[config.mk]
export PLATFORM = ihp-sg13g2
export DESIGN_NAME = daq_acq_scheduler
export DESIGN_NICKNAME = d
export VERILOG_FILES = /design/src/rtl/daq_acq_scheduler.sv
export SDC_FILE = /design/constraint.sdc
export NUM_CORES = 1
export LEC_CHECK = 0
export CORE_MARGIN = 20
export CORE_UTILIZATION = 36
export CTS_CLUSTER_SIZE = 6
export DETAILED_ROUTE_END_ITERATION = 10
export DONT_BUFFER_PORTS = 1
export GPL_TIMING_DRIVEN = 1
export SYNTH_ARGS = -nofsm -noshare
export SYNTH_HDL_FRONTEND = slang
export SYNTH_SLANG_ARGS = --single-unit
[constraint.sdc]
create_clock -name Clk -period 2.69 [get_ports Clk]
set_clock_uncertainty 0.1 [all_clocks]
set_input_delay 0.538 -clock Clk [delete_from_list [all_inputs] [get_ports Clk]]
set_output_delay 0.538 -clock Clk [all_outputs]
set_load 0.1 [all_outputs]
[src/rtl/daq_acq_scheduler.sv]
`default_nettype none
// ============================================================================
// Module   : daq_acq_scheduler
// Purpose  : Run-level sequencer: arms the acquisition controller, issues
//            AcqStart triggers (internal period or external edge), counts
//            completed acquisitions and reports run completion.
// Revision : 1.0 - initial release
// ============================================================================
module daq_acq_scheduler #(
    parameter int ARM_DELAY = 64,
    parameter int TRIG_W    = 4,
    parameter int STOP_HOLD = 16
) (
    input  logic        Clk,
    input  logic        reset,
    input  logic        StartCmd,
    input  logic        StopCmd,
    input  logic        TrigMode,
    input  logic        ExtTrig,
    input  logic [15:0] TrigPeriod,
    input  logic [15:0] AcqNumber,
    input  logic [15:0] TimeoutCycles,
    input  logic        OnceEnd,
    output logic        ModuleStart,
    output logic        AcqStart,
    output logic        Busy,
    output logic [15:0] AcqDoneCount,
    output logic        AllDone,
    output logic        TimeoutErr
);

    typedef enum logic [2:0] {
        ST_IDLE      = 3'd0,
        ST_ARM       = 3'd1,
        ST_WAIT_TRIG = 3'd2,
        ST_TRIG      = 3'd3,
        ST_WAIT_END  = 3'd4,
        ST_GAP       = 3'd5,
        ST_STOP      = 3'd6,
        ST_DONE      = 3'd7
    } state_t;

    localparam logic [15:0] c_ARM_LAST  = 16'(ARM_DELAY - 1);
    localparam logic [15:0] c_TRIG_LAST = 16'(TRIG_W - 1);
    // STOP lasts STOP_HOLD+1 cycles so AllDone lands STOP_HOLD+1 after the fall
    localparam logic [15:0] c_STOP_LAST = 16'(STOP_HOLD);

    state_t      r_state;
    state_t      w_nextState;
    logic [15:0] r_stateCnt;
    logic [15:0] r_toCnt;

    logic        r_cfgMode;
    logic [15:0] r_cfgPeriodLast;
    logic [15:0] r_cfgNumber;
    logic [15:0] r_cfgTimeout;

    logic        r_extMeta;
    logic        r_extSync;
    logic        r_extPrev;
    logic        r_extEdge;
    logic        r_onceQ;
    logic        r_onceD;
    logic        r_stopPending;

    logic        w_startAcc;
    logic        w_onceRise;
    logic        w_stopReq;
    logic        w_countInc;
    logic [15:0] w_newCount;
    logic        w_timeout;
    logic        w_trigEvent;
    logic        w_running;

    assign w_startAcc  = (r_state == ST_IDLE) && StartCmd && !StopCmd;
    assign w_onceRise  = r_onceQ && !r_onceD;
    assign w_stopReq   = r_stopPending || StopCmd;
    assign w_countInc  = (r_state == ST_WAIT_END) && w_onceRise;
    assign w_newCount  = (AcqDoneCount == 16'hFFFF) ? AcqDoneCount : AcqDoneCount + 16'd1;
    assign w_timeout   = (r_state == ST_WAIT_END) && !w_onceRise &&
                         (r_cfgTimeout != 16'd0) && (r_toCnt >= r_cfgTimeout);
    assign w_trigEvent = r_cfgMode ? r_extEdge : (r_stateCnt == r_cfgPeriodLast);

    always_comb begin
        w_nextState = r_state;
        case (r_state)
            ST_IDLE: begin
                if (w_startAcc) w_nextState = ST_ARM;
            end
            ST_ARM: begin
                if (StopCmd)                        w_nextState = ST_STOP;
                else if (r_stateCnt == c_ARM_LAST)  w_nextState = ST_WAIT_TRIG;
            end
            ST_WAIT_TRIG: begin
                if (StopCmd)          w_nextState = ST_STOP;
                else if (w_trigEvent) w_nextState = ST_TRIG;
            end
            ST_TRIG: begin
                if (r_stateCnt == c_TRIG_LAST) w_nextState = ST_WAIT_END;
            end
            ST_WAIT_END: begin
                if (w_onceRise) begin
                    if (((r_cfgNumber != 16'd0) && (w_newCount == r_cfgNumber)) || w_stopReq)
                        w_nextState = ST_STOP;
                    else
                        w_nextState = ST_GAP;
                end else if (w_timeout) begin
                    w_nextState = ST_STOP;
                end
            end
            ST_GAP: begin
                if (w_stopReq)     w_nextState = ST_STOP;
                else if (!r_onceQ) w_nextState = ST_WAIT_TRIG;
            end
            ST_STOP: begin
                if (r_stateCnt == c_STOP_LAST) w_nextState = ST_DONE;
            end
            ST_DONE: begin
                w_nextState = ST_IDLE;
            end
            default: w_nextState = ST_IDLE;
        endcase
    end

    assign w_running = (w_nextState == ST_ARM) || (w_nextState == ST_WAIT_TRIG) ||
                       (w_nextState == ST_TRIG) || (w_nextState == ST_WAIT_END) ||
                       (w_nextState == ST_GAP);

    always_ff @(posedge Clk) begin
        if (reset) begin
            r_state         <= ST_IDLE;
            r_stateCnt      <= 16'd0;
            r_toCnt         <= 16'd0;
            r_cfgMode       <= 1'b0;
            r_cfgPeriodLast <= 16'd0;
            r_cfgNumber     <= 16'd0;
            r_cfgTimeout    <= 16'd0;
            r_extMeta       <= 1'b0;
            r_extSync       <= 1'b0;
            r_extPrev       <= 1'b0;
            r_extEdge       <= 1'b0;
            r_onceQ         <= 1'b0;
            r_onceD         <= 1'b0;
            r_stopPending   <= 1'b0;
            ModuleStart     <= 1'b0;
            AcqStart        <= 1'b0;
            Busy            <= 1'b0;
            AllDone         <= 1'b0;
            AcqDoneCount    <= 16'd0;
            TimeoutErr      <= 1'b0;
        end else begin
            r_state <= w_nextState;

            if (w_nextState != r_state) r_stateCnt <= 16'd0;
            else                        r_stateCnt <= r_stateCnt + 16'd1;

            // Timeout window opens on TRIG entry and runs through WAIT_END
            if ((w_nextState == ST_TRIG) && (r_state != ST_TRIG)) r_toCnt <= 16'd0;
            else if (r_toCnt != 16'hFFFF)                          r_toCnt <= r_toCnt + 16'd1;

            if (w_startAcc) begin
                r_cfgMode       <= TrigMode;
                r_cfgPeriodLast <= (TrigPeriod == 16'd0) ? 16'd0 : TrigPeriod - 16'd1;
                r_cfgNumber     <= AcqNumber;
                r_cfgTimeout    <= TimeoutCycles;
            end

            r_extMeta <= ExtTrig;
            r_extSync <= r_extMeta;
            r_extPrev <= r_extSync;
            r_extEdge <= r_extSync && !r_extPrev;
            r_onceQ   <= OnceEnd;
            r_onceD   <= r_onceQ;

            if (r_state == ST_IDLE)
                r_stopPending <= 1'b0;
            else if (StopCmd && ((r_state == ST_TRIG) || (r_state == ST_WAIT_END) ||
                                 (r_state == ST_GAP)))
                r_stopPending <= 1'b1;

            if (w_startAcc)      AcqDoneCount <= 16'd0;
            else if (w_countInc) AcqDoneCount <= w_newCount;

            if (w_startAcc)     TimeoutErr <= 1'b0;
            else if (w_timeout) TimeoutErr <= 1'b1;

            ModuleStart <= w_running;
            AcqStart    <= (w_nextState == ST_TRIG);
            Busy        <= (w_nextState != ST_IDLE);
            AllDone     <= (w_nextState == ST_DONE);
        end
    end

endmodule
`default_nettype wire

# == After elaboration in Yosys (flattened, before gate mapping) ==
# Cells that the tools add are included.
# totals
in_bits,55
output_inout_bits,21
register_bits,112
wordCells,95
# classes
n_lt_le_gt_ge,1
n_reduce_logical,32
add_sub_neg,4
n_mux,16
n_eq_ne,22
# ops
cell,n
$add 16x1->16 const B,3
$mux 3,11
$eq 16x16->1,2
$mux 16,2
$reduce_bool 16->1,2
$pmux 3 s8,1
$eq 3x3->1 const B,7
$eq 16x16->1 const B,1
$eq 16x2->1 const B,1
$eq 16x5->1 const B,1
$eq 16x6->1 const B,1
$ge 16x16->1,1
$logic_not 16->1,1
$ne 16x16->1 const B,1
$sub 16x1->16 const B,1
$eq 3x2->1 const B,4
$logic_and 1x1->1,11
$logic_or 1x1->1,8
$reduce_or 2->1,4
$eq 3x1->1 const B,2
$logic_not 1->1,4
$logic_not 3->1,1
$ne 3x2->1 const B,1
$ne 3x3->1,1
3 further kinds,3

# == Logic depth before layout (Yosys ltp) ==
# Gate-level depths: netlist (run 1).
# logic_depth
depth_word,14
depth_mapped,14
depth_no_buf,9

# == Worst setup path before layout (run 1) ==
# No wires, ideal clock.
# synth_path
kind,reg2reg
start,register AcqDoneCount[2]
end,register r_stateCnt[8]
period_less_slack_ns,2.354
path_buffers,5
required_ns,2.474
stages_incl_launch_ff,15
setup_ns,0.116
path_slack_ns,0.336
arrival_ns,2.138
cell_sequence,dfrbpq_1 -> buf_8 -> and3_1 -> buf_8 -> and4_1 -> buf_8 -> xnor2_1 -> a22oi_1 -> nor4_2 -> nand4_1 -> or2_1 -> a221oi_1 -> buf_4 -> buf_16 -> and2_1
# synth_between
elab_chain_len,10
elab_cells_between_ends,11
cone_classes,1 x add/sub; 3 x eq/ne; 4 x mux; 3 x reduce/logical
# synth_rtl
element,line_no,rtl
from (decl),27,"output logic [15:0] AcqDoneCount,"
from (signal assigned),182,else if (w_countInc) AcqDoneCount <= w_newCount;
$add 16x1->16 or $eq 16x16->1 (tied branches),79,assign w_newCount = (AcqDoneCount == 16'hFFFF) ? AcqDoneCount : AcqDoneCount + 16'd1;
$mux 16 (*),79,
$eq 16x16->1 (*),103,if (((r_cfgNumber != 16'd0) && (w_newCount == r_cfgNumber)) || w_stopReq)
$logic_and 1x1->1 (*),103,
$logic_or 1x1->1 (*),103,
$mux 2 (*),103,
$mux 3 (*),102,if (w_onceRise) begin
$pmux 3 s8 (*),86,case (r_state)
$ne 3x3->1 (*),154,if (w_nextState != r_state) r_stateCnt <= 16'd0;
$reduce_or 2->1 (no source line) (*),n/a,
to (signal assigned),155,else r_stateCnt <= r_stateCnt + 16'd1;
to (decl),50,logic [15:0] r_stateCnt;
# Every way passes the cells marked *; elsewhere a longest branch is shown, timed or not.
# A chain may end at the register's enable or synchronous reset.

# == Final worst setup path (run 1) ==
# layout_path
start,register AcqDoneCount[1]
end,register r_stateCnt[4]
# The elaborated chain is that of the path after synthesis.

==> results of run 1 <==
## metrics by stage
stage               setup WS (ns)  area, sq um  power [mW]  cells
finish                     0.2354        13280       4.531    889
global placement           0.2706        12530       3.199    872
detailed placement         0.2579        12530       3.206    872
CTS                        0.2429        13280       4.572    889
floorplan                  0.3359        13010       3.143    883
global route              0.01481        13280       4.714    889
## kinds of logic (layout without fill, tap and decap cells)
family                 count (synthesis)  count (layout)  share of synthesized area, %
AO/OA/AOI/OAI                        126             126                         9.961
XOR/XNOR                              72              72                         8.565
buffers and inverters                 82              88                         7.837
flip-flops                           112             112                         44.97
multiplexers                           6               6                        0.8922
other                                  1             112                       0.05948
AND/OR/NAND/NOR                      373             373                         27.72
## worst paths after layout
kind | startpoint | endpoint | slack (ns) | depth (start not counted)
setup / recovery | AcqDoneCount[1]$_SDFFE_PP0P_ | r_stateCnt[4]$_SDFF_PP0_ | 0.24 | 11
hold / removal | r_extPrev$_SDFF_PP0_ | r_extEdge$_SDFF_PP0_ | 0.13 | 1
setup reg to reg | AcqDoneCount[1]$_SDFFE_PP0P_ | r_stateCnt[4]$_SDFF_PP0_ | 0.24 | 11
hold reg to reg | r_extPrev$_SDFF_PP0_ | r_extEdge$_SDFF_PP0_ | 0.13 | 1
## report_power, final
group	total (mW)	internal [mW]	switching, mW
combinational	0.587	0.247	0.340
sequential	2.59	2.45	0.143
clock	1.35	0.891	0.459
total	4.53	3.59	0.941
## placed cells by master, fill, tap and decap left out, drive strengths merged
cell type and instances:
nand2b 22, buf 67, nor3 28, nand3 31
a22oi 5, inv 21, a21o 4, nand3b 3
nor2 46, mux2 6, xnor2 43, nor4 17
tiehi 112, nand2 110, nor2b 39, and2 32
nand4 18, a21oi 65, o21ai 43, xor2 29
and3 7, a221oi 9, or4 5, dfrbpq 112
or2 4, or3 1, and4 10
## area by class of cell
| class | count | area, sq um |
|---|---|---|
| clock buffer | 17 | 749.3 |
| fill | 2050 | 19380 |
| inverter | 21 | 114.3 |
| multi-input combinational | 577 | 5752 |
| sequential | 112 | 5487 |
| tie | 112 | 812.9 |
| timing repair buffer | 50 | 362.9 |
## layer usage
layer	track usage [%]	vias to the layer above	part of all wire, %
Metal1	-	2814	-
Metal2	13.32	2260	50
Metal3	10.25	57	48
Metal4	0.06948	0	1.8
Metal5	0	-	0
## critical path: cells and delay by family, from the launching register on
family | cells | cell delay, ns
AND/OR/NAND/NOR | 5 | 0.73
buffers and inverters | 2 | 0.63
AO/OA/AOI/OAI | 2 | 0.34
XOR/XNOR | 2 | 0.31
flip-flops | 1 | 0.22
## registers in the layout (all words and copies together), names as in the netlist
name             flops
AcqDoneCount        16
r_cfgNumber         16
r_cfgPeriodLast     16
r_cfgTimeout        16
r_stateCnt          16
r_toCnt             16
r_state              3
AcqStart             1
AllDone              1
Busy                 1
ModuleStart          1
TimeoutErr           1
r_cfgMode            1
r_extEdge            1
r_extMeta            1
r_extPrev            1
r_extSync            1
r_onceD              1
r_onceQ              1
r_stopPending        1
==> Flow_metrics.wiki, run 1 <==
{| class="wikitable"
! Metric !! Value
|-
| Outcome || finished with violations
|-
| Violated checks || max-fanout violations
|-
| Initial Utilization || 37.36%
|-
| Leak Pwr || about 1300 nW
|-
| Power density over the cells || about 340 mW/mm^2
|-
| Die width || 224.1 um
|-
| Num Clock Sinks || 112
|-
| Average wire length per cell after detail routing || about 24 um
|-
| Synthesized area || 0.01220 sq mm
|-
| Maximum fanout count along the critical path || 7
|-
| Largest stage delay, worst path || 0.44 ns
|-
| Final net count || 946
|-
| Clock input transition at the sequential cells of the worst setup and hold paths || 0.03 ns
|-
| Most frequently used cell type in the post-synthesis netlist || sg13g2_dfrbpq_1
|-
| Area of the die || 0.05022 sq mm
|-
| Hold WS || about 0.13 ns
|-
| Metal3 wire len || 10.30 mm
|-
| Hold Violations, Final || 0
|-
| Pins over their slew limit || 0
|-
| Number of buffers on the longest clock path || 2
|-
| Required time of the worst setup path || ~2.8 ns
|-
| Area share of the leading cell type in the synthesized netlist || 44.97%
|-
| Initial DRC count || 205
|-
| Area added between synthesis and finish || 8.818%
|-
| Placeable core area || 0.03266 sq mm
|-
| Most area-hungry cell type in the Yosys netlist || sg13g2_dfrbpq_1
|-
| Number of iterations in the first detailed-routing pass || 4
|-
| H-tree depth || 4
|-
| Post-route clock period utilization || 91.25%
|-
| Worst max-slew margin expressed relative to the limit || 78.83%
|-
| Count of mapped cells out of synthesis || 772
|-
| Final weighted congestion of routability-driven global placement || 0.5407
|-
| First-pass GRT wire length || 34.02 mm
|-
| Initial antenna violation count || 0
|-
| Die extent in y || 224.1 um
|-
| Number of buffers created by CTS || 17
|-
| I/O pin cnt || 76
|-
| Clock tree from TritonCTS || built
|-
| Clock tree root driver cell || sg13g2_buf_8
|-
| Total half-perimeter wirelength after legalization and detailed placement || 17.32 mm
|-
| Clock latency on the worst-skew pair || approximately 0.3 ns
|-
| Sum of routed wire segments on Metal2 || 10.81 mm
|-
| Yosys warns || 1
|-
| Total track usage || between 5 and 6%
|-
| Tap cell instance count || 0
|-
| Avg Synthesized Cell Area || ~16 sq um
|-
| Start-to-end type of the worst setup path || flip-flop to flip-flop
|-
| Routed WL || 21.49 mm
|-
| Number of port buffers || 0
|-
| RSZ-0062 raised after global routing || no
|-
| End-of-flow core utilization || 40.65%
|-
| Fmax || 0.4074 GHz
|-
| Post-CTS Setup Repair Bufs || 0
|-
| Least-Margin Pin Slew || 0.5309 ns
|-
| Setup Total Neg Slack || 0 ns
|-
| Post-synthesis sequential element count || roughly 110
|-
| Cell breakdown of the critical path || buf_1 > nand2_1 > xor2_1 > xor2_1 > nand3_1 > a22oi_1 > nand4_1 > or2_1 > a221oi_1 > buf_1 > and2_1
|-
| Kind of start point of the critical path || flip-flop
|-
| Maxcap violations || 0
|-
| Detail Route Metal4 WL || 379 um
|-
| Max rail drop VDD || 5.697 mV
|-
| Diodes inserted || 0
|-
| Share of final-layout standard cells stronger than drive strength 1 || 3.037%
|-
| Worst EP arrival || 2.54 ns
|-
| Most used standard cells in the synthesized netlist || 112 x sg13g2_dfrbpq_1, 110 x sg13g2_nand2_1, 65 x sg13g2_a21oi_1
|-
| Primary flip-flop cell chosen by synthesis mapping || sg13g2_dfrbpq_1
|-
| Maximum number of pins on one net before global-route repair || between 50 and 60
|-
| Yosys cell types || 34
|-
| # DRC || 0
|-
| GR Overflow Total || 0
|-
| Critical path endpoint category || flip-flop
|-
| Classification of the worst-slack hold path || flip-flop to flip-flop
|-
| Final critical path time including I/O delays and setup || 2.455 ns
|-
| Number of cell rows || 47
|-
| Vias in the first global route || around 5400
|-
| Number of buffers added to fix hold violations after cts || 0
|-
| Via Count || 5131
|-
| Number of max-fanout violations in the final report || 1
|-
| Vias per inst || 5.772
|-
| Master of the slowest instance on the critical path || sg13g2_buf_1
|-
| Number of cells upsized or downsized after cts || 0
|-
| Final setup violation count || 0
|-
| Leading cell types by total area after synthesis || sg13g2_dfrbpq_1 45%, sg13g2_nand2_1 6.5%, sg13g2_xnor2_1 5.1%, sg13g2_a21oi_1 4.8%, sg13g2_buf_8 3.5%
|-
| Sequential fraction of the synthesis area || about 45%
|-
| Remaining antenna violation count || 0
|}
No activity file was read; power rests on OpenSTA's default activity.
==> run 2, diff against run 1 <==
--- a/config.mk
+++ b/config.mk
@@ -5,6 +5,7 @@
 export SDC_FILE = /design/constraint.sdc
 export NUM_CORES = 1
 export LEC_CHECK = 0
+export ABC_AREA = 1
 export CORE_MARGIN = 20
 export CORE_UTILIZATION = 36
 export CTS_CLUSTER_SIZE = 6
==> constraint.sdc (replaced) <==
create_clock -name Clk -period 2.75 [get_ports Clk]
set_clock_uncertainty 0.1 [all_clocks]
set_input_delay 0.55 -clock Clk [delete_from_list [all_inputs] [get_ports Clk]]
set_output_delay 0.55 -clock Clk [all_outputs]
set_load 0.1 [all_outputs]
==> run 2 against run 1 <==
  * The run still ends with max-fanout violations unresolved
  * Die area shrank 7.4%
  * Final cell count grew 8.7%
  * Highest routed layer unchanged
  * Largest cell class is now sequential cells
  * Synthesized cell count grew 1.7%
  * Combinational power shrank 44%
  * Synthesized area shrank 8.9%
  * Register-to-register slack is essentially flat
  * Cell area shrank 1.5%
  * Routed wire length shrank 0.79%
  * Worst setup slack gained 0.0087 ns
  * Worst hold slack gained 0.0073 ns
  * Sequential power shrank 8.1%
==> Flow_metrics.wiki, run 2 <==
{| class="wikitable"
! Metric !! Value
|-
| Number of buffers on the longest clock path || 2 (unchanged)
|-
| Most frequent cells in the layout || 130 x sg13g2_inv_1, 122 x sg13g2_nand2_1, 112 x sg13g2_tiehi
|-
| Least-Margin Pin Slew || 0.5103 ns (-0.02054 ns)
|-
| Num Clock Sinks || 112 (unchanged)
|-
| Hold WS || 0.1329 ns (+0.007251 ns)
|-
| Critical path endpoint category || flip-flop
|-
| Vias in the first global route || 5251 (-3.4%)
|-
| Start-to-end type of the worst setup path || flip-flop to flip-flop
|-
| Clock latency on the worst-skew pair || 0.30 ns (about the same)
|-
| Hold-critical path depth || 1 (unchanged)
|-
| Most used standard cells in the synthesized netlist || 131 x sg13g2_inv_1, 128 x sg13g2_nand2_1, 112 x sg13g2_dfrbpq_1
|-
| Number of buffers added to fix hold violations after cts || 0 (unchanged)
|-
| Outcome || finished with violations
|-
| Remaining antenna violation count || 0 (unchanged)
|-
| Area of all placed cells without fillers || 0.01308 sq mm (-1.5%)
|-
| Count of mapped cells out of synthesis || 785 (+1.7%)
|-
| Destination of the worst hold path || r_extEdge$_SDFF_PP0_
|-
| Die extent in y || 215.7 um (-3.7%)
|-
| Most area-hungry cell type in the Yosys netlist || sg13g2_dfrbpq_1
|-
| Worst flop-to-flop path startpoint || AcqDoneCount[0]$_SDFFE_PP0P_
|-
| Post-route clock period utilization || 91.12% (-0.13 points)
|-
| Most frequently used cell type in the post-synthesis netlist || sg13g2_inv_1
|-
| Maxcap violations || 0 (unchanged)
|-
| Die width || 215.7 um (-3.7%)
|-
| GR Overflow Total || 0 (unchanged)
|-
| Average wire length per cell after detail routing || 22.07 um (-8.7%)
|-
| Kind of start point of the critical path || flip-flop
|-
| Number of iterations in the first detailed-routing pass || 4 (unchanged)
|-
| Hold Violations, Final || 0 (unchanged)
|-
| Initial Utilization || 37.30% (-0.062 points)
|-
| Most common cell after layout, fill and taps aside || sg13g2_inv_1
|-
| Placeable core area || 0.02980 sq mm (-8.8%)
|-
| Classification of the worst-slack hold path || flip-flop to flip-flop
|-
| Beginning of the worst hold path || r_extPrev$_SDFF_PP0_
|-
| Maximum fanout count along the critical path || 4 (-3)
|-
| Maximum number of pins on one net before global-route repair || 19 (-64%)
|-
| Final critical path time including I/O delays and setup || 2.506 ns (+0.05127 ns)
|-
| Area added between synthesis and finish || 17.69%
|-
| Number of max-fanout violations in the final report || 1 (unchanged)
|-
| Clock input transition at the sequential cells of the worst setup and hold paths || 0.03 ns (about the same)
|-
| Vias per inst || 5.344 (-7.4%)
|-
| Area share of the leading cell type in the synthesized netlist || 49.37% (+4.4 points)
|-
| Pins over their slew limit || 0 (unchanged)
|-
| Worst max-slew margin expressed relative to the limit || 79.65% (+0.82 points)
|-
| Cell Area, Placed || 0.01206 sq mm (-3.8%)
|-
| Final weighted congestion of routability-driven global placement || 0.4927 (-8.9%)
|-
| Worst reg2reg setup slack || 0.24 ns (about the same)
|-
| Setup Total Neg Slack || 0 ns (unchanged)
|-
| Area of the die || 0.04653 sq mm (-7.4%)
|-
| I/O pin cnt || 76 (unchanged)
|-
| Yosys cell types || 29 (-15%)
|-
| # DRC || 0 (unchanged)
|-
| Max rail drop VDD || 3.711 mV (-35%)
|-
| First-pass GRT wire length || 33.28 mm (-2.2%)
|-
| Initial antenna violation count || 0 (unchanged)
|-
| Leak Pwr || 1087 nW (-14%)
|-
| Routed WL || 21.32 mm (-0.79%)
|-
| Clock tree from TritonCTS || built
|-
| Final setup violation count || 0 (unchanged)
|-
| Diodes inserted || 0 (unchanged)
|-
| Synthesized area || 0.01112 sq mm (-8.9%)
|-
| Post-synthesis sequential element count || 112 (unchanged)
|-
| Required time of the worst setup path || 2.82 ns (+0.04 ns)
|-
| Leading cell types by total area after synthesis || sg13g2_dfrbpq_1 49%, sg13g2_nand2_1 8.4%, sg13g2_inv_1 6.4%, sg13g2_o21ai_1 6.4%, sg13g2_nor2_1 5.7%
|-
| Instance count after placement with tap cells included || 923 (+5.8%)
|-
| Total half-perimeter wirelength after legalization and detailed placement || 17.34 mm (+0.15%)
|-
| Final net count || 1008 (+6.6%)
|-
| Avg Synthesized Cell Area || 14.16 sq um (-10%)
|-
| Worst R2R Path Depth || 22 (+11)
|-
| Initial DRC count || 243 (+19%)
|-
| Reg2Reg Capture Point || ModuleStart$_SDFF_PP0_
|-
| Worst EP arrival || 2.58 ns (+0.04 ns)
|-
| Tap cell instance count || 0 (unchanged)
|-
| Final cell count without fillers || 966 (+8.7%)
|-
| Number of port buffers || 0 (unchanged)
|-
| Fmax || 0.3991 GHz (-2.0%)
|-
| Share of final-layout standard cells stronger than drive strength 1 || 6.832% (+3.8 points)
|-
| Yosys warns || 1 (unchanged)
|-
| Sequential fraction of the synthesis area || 49.37% (+4.4 points)
|-
| Clock tree root driver cell || sg13g2_buf_8
|-
| Number of cell rows || 45 (-4.3%)
|-
| H-tree depth || 4 (unchanged)
|-
| Total track usage || 6.354% (+0.52 points)
|-
| Violated checks || max-fanout violations
|-
| Power density over the cells || 315.2 mW/mm^2 (-7.6%)
|-
| Number of buffers created by CTS || 17 (unchanged)
|-
| Primary flip-flop cell chosen by synthesis mapping || sg13g2_dfrbpq_1
|-
| Via Count || 5162 (+0.60%)
|}
==> run 2: changes by cell type after synthesis, moves of 24 or more <==
cell and delta:
sg13g2_inv_1 +110, sg13g2_nor2_1 +41, sg13g2_o21ai_1 +35, sg13g2_and2_1 -29, sg13g2_nor2b_1 -29, sg13g2_xor2_1 -24
==> run 2: cell type report <==
type / instances / area (sq um)
clock buffer: 32 / 858.2
fill: 1887 / 16720
inverter: 132 / 722.1
multi-input combinational: 515 / 4683
sequential: 112 / 5494
tie: 112 / 812.9
timing repair buffer: 63 / 511.7
==> run 2: worst max-delay path by stage <==
stage,from,to
after floorplan,AcqDoneCount[2]$_SDFFE_PP0P_,r_stateCnt[8]$_SDFF_PP0_
after global placement,TrigPeriod[0],r_cfgPeriodLast[5]$_SDFFE_PP0P_
after detailed placement,TrigPeriod[0],r_cfgPeriodLast[2]$_SDFFE_PP0P_
after CTS,AcqDoneCount[2]$_SDFFE_PP0P_,r_stateCnt[5]$_SDFF_PP0_
after global routing,AcqDoneCount[0]$_SDFFE_PP0P_,ModuleStart$_SDFF_PP0_
final,AcqDoneCount[0]$_SDFFE_PP0P_,ModuleStart$_SDFF_PP0_
==> run 2: cell families after synthesis <==
family,Yosys count,synth area share (%)
buffers and inverters,157,8.897
other,1,0.06530
AOI/OAI and AO/OA,139,11.77
DFF,112,49.37
and+or+nand+nor,346,25.99
xor gates and xnor gates,30,3.918
==> run 2: what timing repair did <==
action | CTS | global route
endpoints found under the setup margin | 0 | 23
setup buffers | 0 | 11
gates resized for setup | 0 | 23
==> run 2: routing by layer <==
metal	track usage [%]	vias to the layer above	wire, um
Metal5	0	-	0
Metal4	0	0	362
Metal3	10.33	59	9344
Metal2	15.64	2251	11610
Metal1	-	2852	-
==> run 2: stage by stage <==
stage | utilization, % | setup WS [ns] | total power [mW]
3_5_place_dp | 40.46 | -0.07625 | 2.717
4_1_cts | 43.34 | 0.05443 | 4.147
3_3_place_gp | 40.46 | 0.03810 | 2.716
6_report | 43.90 | 0.2441 | 4.123
5_1_grt | 43.90 | -0.04834 | 4.269
2_1_floorplan | - | 0.06013 | 2.651
==> run 2: worst max-delay path: stages, from the launching register on <==
cell	delay [ns]
sg13g2_dfrbpq_2	0.19
sg13g2_nand2_2	0.06
sg13g2_nor3_2	0.12
sg13g2_nand4_1	0.12
sg13g2_buf_2	0.11
sg13g2_nor3_2	0.10
sg13g2_buf_1	0.13
sg13g2_nand4_1	0.17
sg13g2_xnor2_1	0.17
sg13g2_nand2_1	0.13
sg13g2_nand2_1	0.07
sg13g2_nand2_1	0.06
sg13g2_nor2_1	0.06
sg13g2_nand2_1	0.07
sg13g2_nor2_2	0.07
sg13g2_nand2_2	0.09
sg13g2_nand3_1	0.07
sg13g2_nand3_1	0.12
sg13g2_buf_2	0.12
sg13g2_nand2_1	0.03
sg13g2_nor2b_1	0.09
sg13g2_nand2_1	0.05
sg13g2_a21oi_1	0.08
==> run 2: report_power, final <==
| group | total, mW | switching [mW] | internal, mW |
|---|---|---|---|
| Sequential | 2.38 | 0.0672 | 2.32 |
| Combinational | 0.326 | 0.213 | 0.112 |
| Clock | 1.41 | 0.481 | 0.933 |
==> run 3, diff against run 2 <==
==> constraint.sdc (replaced) <==
create_clock -name Clk -period 2.3 [get_ports Clk]
set_clock_uncertainty 0.1 [all_clocks]
set_input_delay 0.46 -clock Clk [delete_from_list [all_inputs] [get_ports Clk]]
set_output_delay 0.46 -clock Clk [all_outputs]
set_load 0.1 [all_outputs]
==> run 3 against run 2 <==
  * Register-to-register slack got worse by 0.33 ns
  * Largest cell class unchanged
  * Combinational power rose by 27%
  * Power rose by 20%
  * Fmax rose by 5.0%
  * Largest power group unchanged
  * The run ends with max-fanout violations, negative setup slack unresolved
  * Non-clock buffer count rose by 48
  * First-iteration DRC count rose by 6.6%
==> Flow_metrics.wiki, run 3 (synthesis results as in run 2) <==
{| class="wikitable"
! Metric !! Value
|-
| Outcome || finished with violations
|-
| Violated checks || max-fanout violations, negative setup slack
|-
| Number of max-fanout violations in the final report || 1 (unchanged)
|-
| Worst-case setup margin in the final layout || -0.08578 ns (-0.3299 ns)
|-
| Maxcap violations || 0 (unchanged)
|-
| Worst setup slack before clock tree synthesis || -0.1098 ns (-0.03353 ns)
|-
| Cell breakdown of the critical path || nand2_2 > nor3_2 > nand4_1 > buf_2 > nor3_2 > nand3_1 > nor3_2 > nand4_1 > buf_4 > buf_8 > nand2_2 > xnor2_1 > nand3_1 > nor2_2 > nand2_2 > buf_1 > nand2_2 > nand2_2 > nand2_2 > a21oi_2 > o21ai_1 > buf_2 > nor3_2
|-
| Initial Utilization || 37.30% (unchanged)
|-
| First-pass GRT wire length || 34.18 mm (+2.7%)
|-
| Most common cell after layout, fill and taps aside || sg13g2_inv_1
|-
| I/O pin cnt || 76 (unchanged)
|-
| Via Count || 5318 (+3.0%)
|-
| Required time of the worst setup path || 2.38 ns (-0.44 ns)
|-
| Clock tree from TritonCTS || built
|-
| GR Overflow Total || 0 (unchanged)
|-
| Number of iterations in the first detailed-routing pass || 4 (unchanged)
|-
| Fill cell instance count of the final layout || 1852 (-1.9%)
|-
| Most frequent cells in the layout || 128 x sg13g2_inv_1, 112 x sg13g2_tiehi, 110 x sg13g2_nand2_1
|-
| Maximum number of pins on one net before global-route repair || 19 (unchanged)
|-
| Share of final-layout standard cells stronger than drive strength 1 || 9.763% (+2.9 points)
|-
| Master of the slowest instance on the critical path || sg13g2_dfrbpq_2
|-
| Final cell count without fillers || 1014 (+5.0%)
|-
| Grt Metal3 use || 10.46% (+0.13 points)
|-
| Critical Path Start || AcqDoneCount[1]$_SDFFE_PP0P_
|-
| Largest stage delay, worst path || 0.19 ns (about the same)
|-
| Vias per inst || 5.245 (-1.9%)
|-
| Clock input transition at the sequential cells of the worst setup and hold paths || 0.03 ns (about the same)
|-
| Initial antenna violation count || 0 (unchanged)
|-
| Fmax || 0.4192 GHz (+5.0%)
|-
| Clock tree root driver cell || sg13g2_buf_8
|-
| Final weighted congestion of routability-driven global placement || 0.4836 (-1.8%)
|-
| Critical path endpoint category || flip-flop
|-
| Number of buffers on the longest clock path || 2 (unchanged)
|-
| Placeable core area || 0.02980 sq mm (unchanged)
|-
| Diodes inserted || 0 (unchanged)
|-
| Power density over the cells || 364.0 mW/mm^2 (+15%)
|-
| Beginning of the worst hold path || reset
|-
| Total buffers and inverters traversed by the critical path || 5 (+2)
|-
| Total track usage || 6.508% (+0.15 points)
|-
| Die extent in y || 215.7 um (unchanged)
|-
| Start-to-end type of the worst setup path || flip-flop to flip-flop
|-
| Reg2Reg Capture Point || r_stateCnt[7]$_SDFF_PP0_
|-
| Metal4 demand-to-capacity share in global routing || 0% (unchanged)
|-
| Hold WS || 0.1103 ns (-0.02259 ns)
|-
| Leak Pwr || 1064 nW (-2.2%)
|-
| Routed WL || 21.79 mm (+2.2%)
|-
| Post-route clock period utilization || 103.7% (+13 points)
|-
| Least-Margin Pin Slew || 0.5303 ns (+0.01999 ns)
|-
| Die width || 215.7 um (unchanged)
|-
| Most prevalent standard cell on the critical path || sg13g2_nand2_2
|-
| Worst R2R Path Depth || 23 (+4.5%)
|-
| Number of port buffers || 0 (unchanged)
|-
| Hold-critical path depth || 1 (unchanged)
|-
| Number of cell rows || 45 (unchanged)
|-
| Global routing Metal2 resource utilization || 16.16% (+0.53 points)
|-
| RSZ-0062 raised after global routing || yes
|-
| Worst EP arrival || 2.47 ns (-0.11 ns)
|-
| Instance count after placement with tap cells included || 971 (+5.2%)
|-
| Hold Violations, Final || 0 (unchanged)
|-
| Worst flop-to-flop path startpoint || AcqDoneCount[1]$_SDFFE_PP0P_
|-
| Number of buffers added to fix hold violations after cts || 0 (unchanged)
|-
| Vias in the first global route || 5424 (+3.3%)
|-
| Final net count || 1056 (+4.8%)
|-
| Number of buffers created by CTS || 17 (unchanged)
|-
| Destination of the worst hold path || r_extSync$_SDFF_PP0_
|-
| # DRC || 0 (unchanged)
|-
| Area added between synthesis and finish || 22.38%
|-
| Final critical path time including I/O delays and setup || 2.386 ns (-0.1201 ns)
|-
| Initial DRC count || 259 (+6.6%)
|-
| Worst reg2reg setup slack || -0.09 ns (-0.33 ns)
|-
| Total half-perimeter wirelength after legalization and detailed placement || 17.77 mm (+2.4%)
|-
| Maximum fanout count along the critical path || 7 (+3)
|-
| Tap cell instance count || 0 (unchanged)
|-
| Pins over their slew limit || 0 (unchanged)
|-
| Classification of the worst-slack hold path || primary input to flip-flop
|-
| Kind of start point of the critical path || flip-flop
|-
| Final setup violation count || 18 (+18)
|-
| Clock latency on the worst-skew pair || 0.31 ns (about the same)
|-
| Most Crowded Layer GR || Metal2
|-
| Remaining antenna violation count || 0 (unchanged)
|-
| Area of the die || 0.04653 sq mm (unchanged)
|-
| CP delay by family, top || simple AND/OR/NAND/NOR gates
|-
| H-tree depth || 4 (unchanged)
|-
| Average wire length per cell after detail routing || 21.49 um (-2.6%)
|-
| Num Clock Sinks || 112 (unchanged)
|-
| Max rail drop VDD || 4.046 mV (+9.0%)
|-
| Worst max-slew margin expressed relative to the limit || 78.85% (-0.80 points)
|}
## run 3: per-stage QoR
stage / setup TNS (ns) / power, mW / area, sq um / util [%]
4_1_cts: -0.5417 / 4.992 / 13490 / 45.28
5_1_grt: -5.596 / 5.135 / 13600 / 45.64
6_report: -1.290 / 4.951 / 13600 / 45.64
3_5_place_dp: -1.572 / 3.271 / 12480 / 41.87
3_3_place_gp: -0.5566 / 3.265 / 12480 / 41.87
2_1_floorplan: -6.247 / 3.172 / 11960 / -
## run 3: how the worst max path moves through the flow
stage / end / slack [ns] / cells past startpoint
after global routing: r_stateCnt[7]$_SDFF_PP0_ / -0.34 / 21
after detailed placement: r_cfgPeriodLast[5]$_SDFFE_PP0P_ / -0.11 / 26
after CTS: r_stateCnt[7]$_SDFF_PP0_ / -0.06 / 21
after floorplan: r_stateCnt[10]$_SDFF_PP0_ / -0.38 / 21
final: r_stateCnt[7]$_SDFF_PP0_ / -0.09 / 23
after global placement: r_cfgPeriodLast[3]$_SDFFE_PP0P_ / -0.07 / 25
## run 3: final cells by class
cell class	instances	area [sq um]	area share, %
Sequential cell	112	5494	40.39
Multi-Input combinational cell	515	4806	35.33
Timing Repair Buffer	111	905.4	6.656
Clock buffer	32	858.2	6.309
Tie cell	112	812.9	5.976
Inverter	132	725.8	5.335
## run 3: power by group
part	internal, mW	switching [mW]
clock	1.12	0.571
sequential	2.77	0.0794
combinational	0.145	0.270
total	4.03	0.920
## run 3: what timing repair did
action,CTS,global route
gates cloned,0,0
pin swaps,3,3
resized for setup,15,24
setup endpoints to repair,18,26
setup buffers,10,8
## run 3: routing by layer
metal / wire (um) / up-vias
Metal5: 0 / -
Metal4: 414 / 0
Metal3: 9412 / 56
Metal2: 11960 / 2316
Metal1: - / 2946
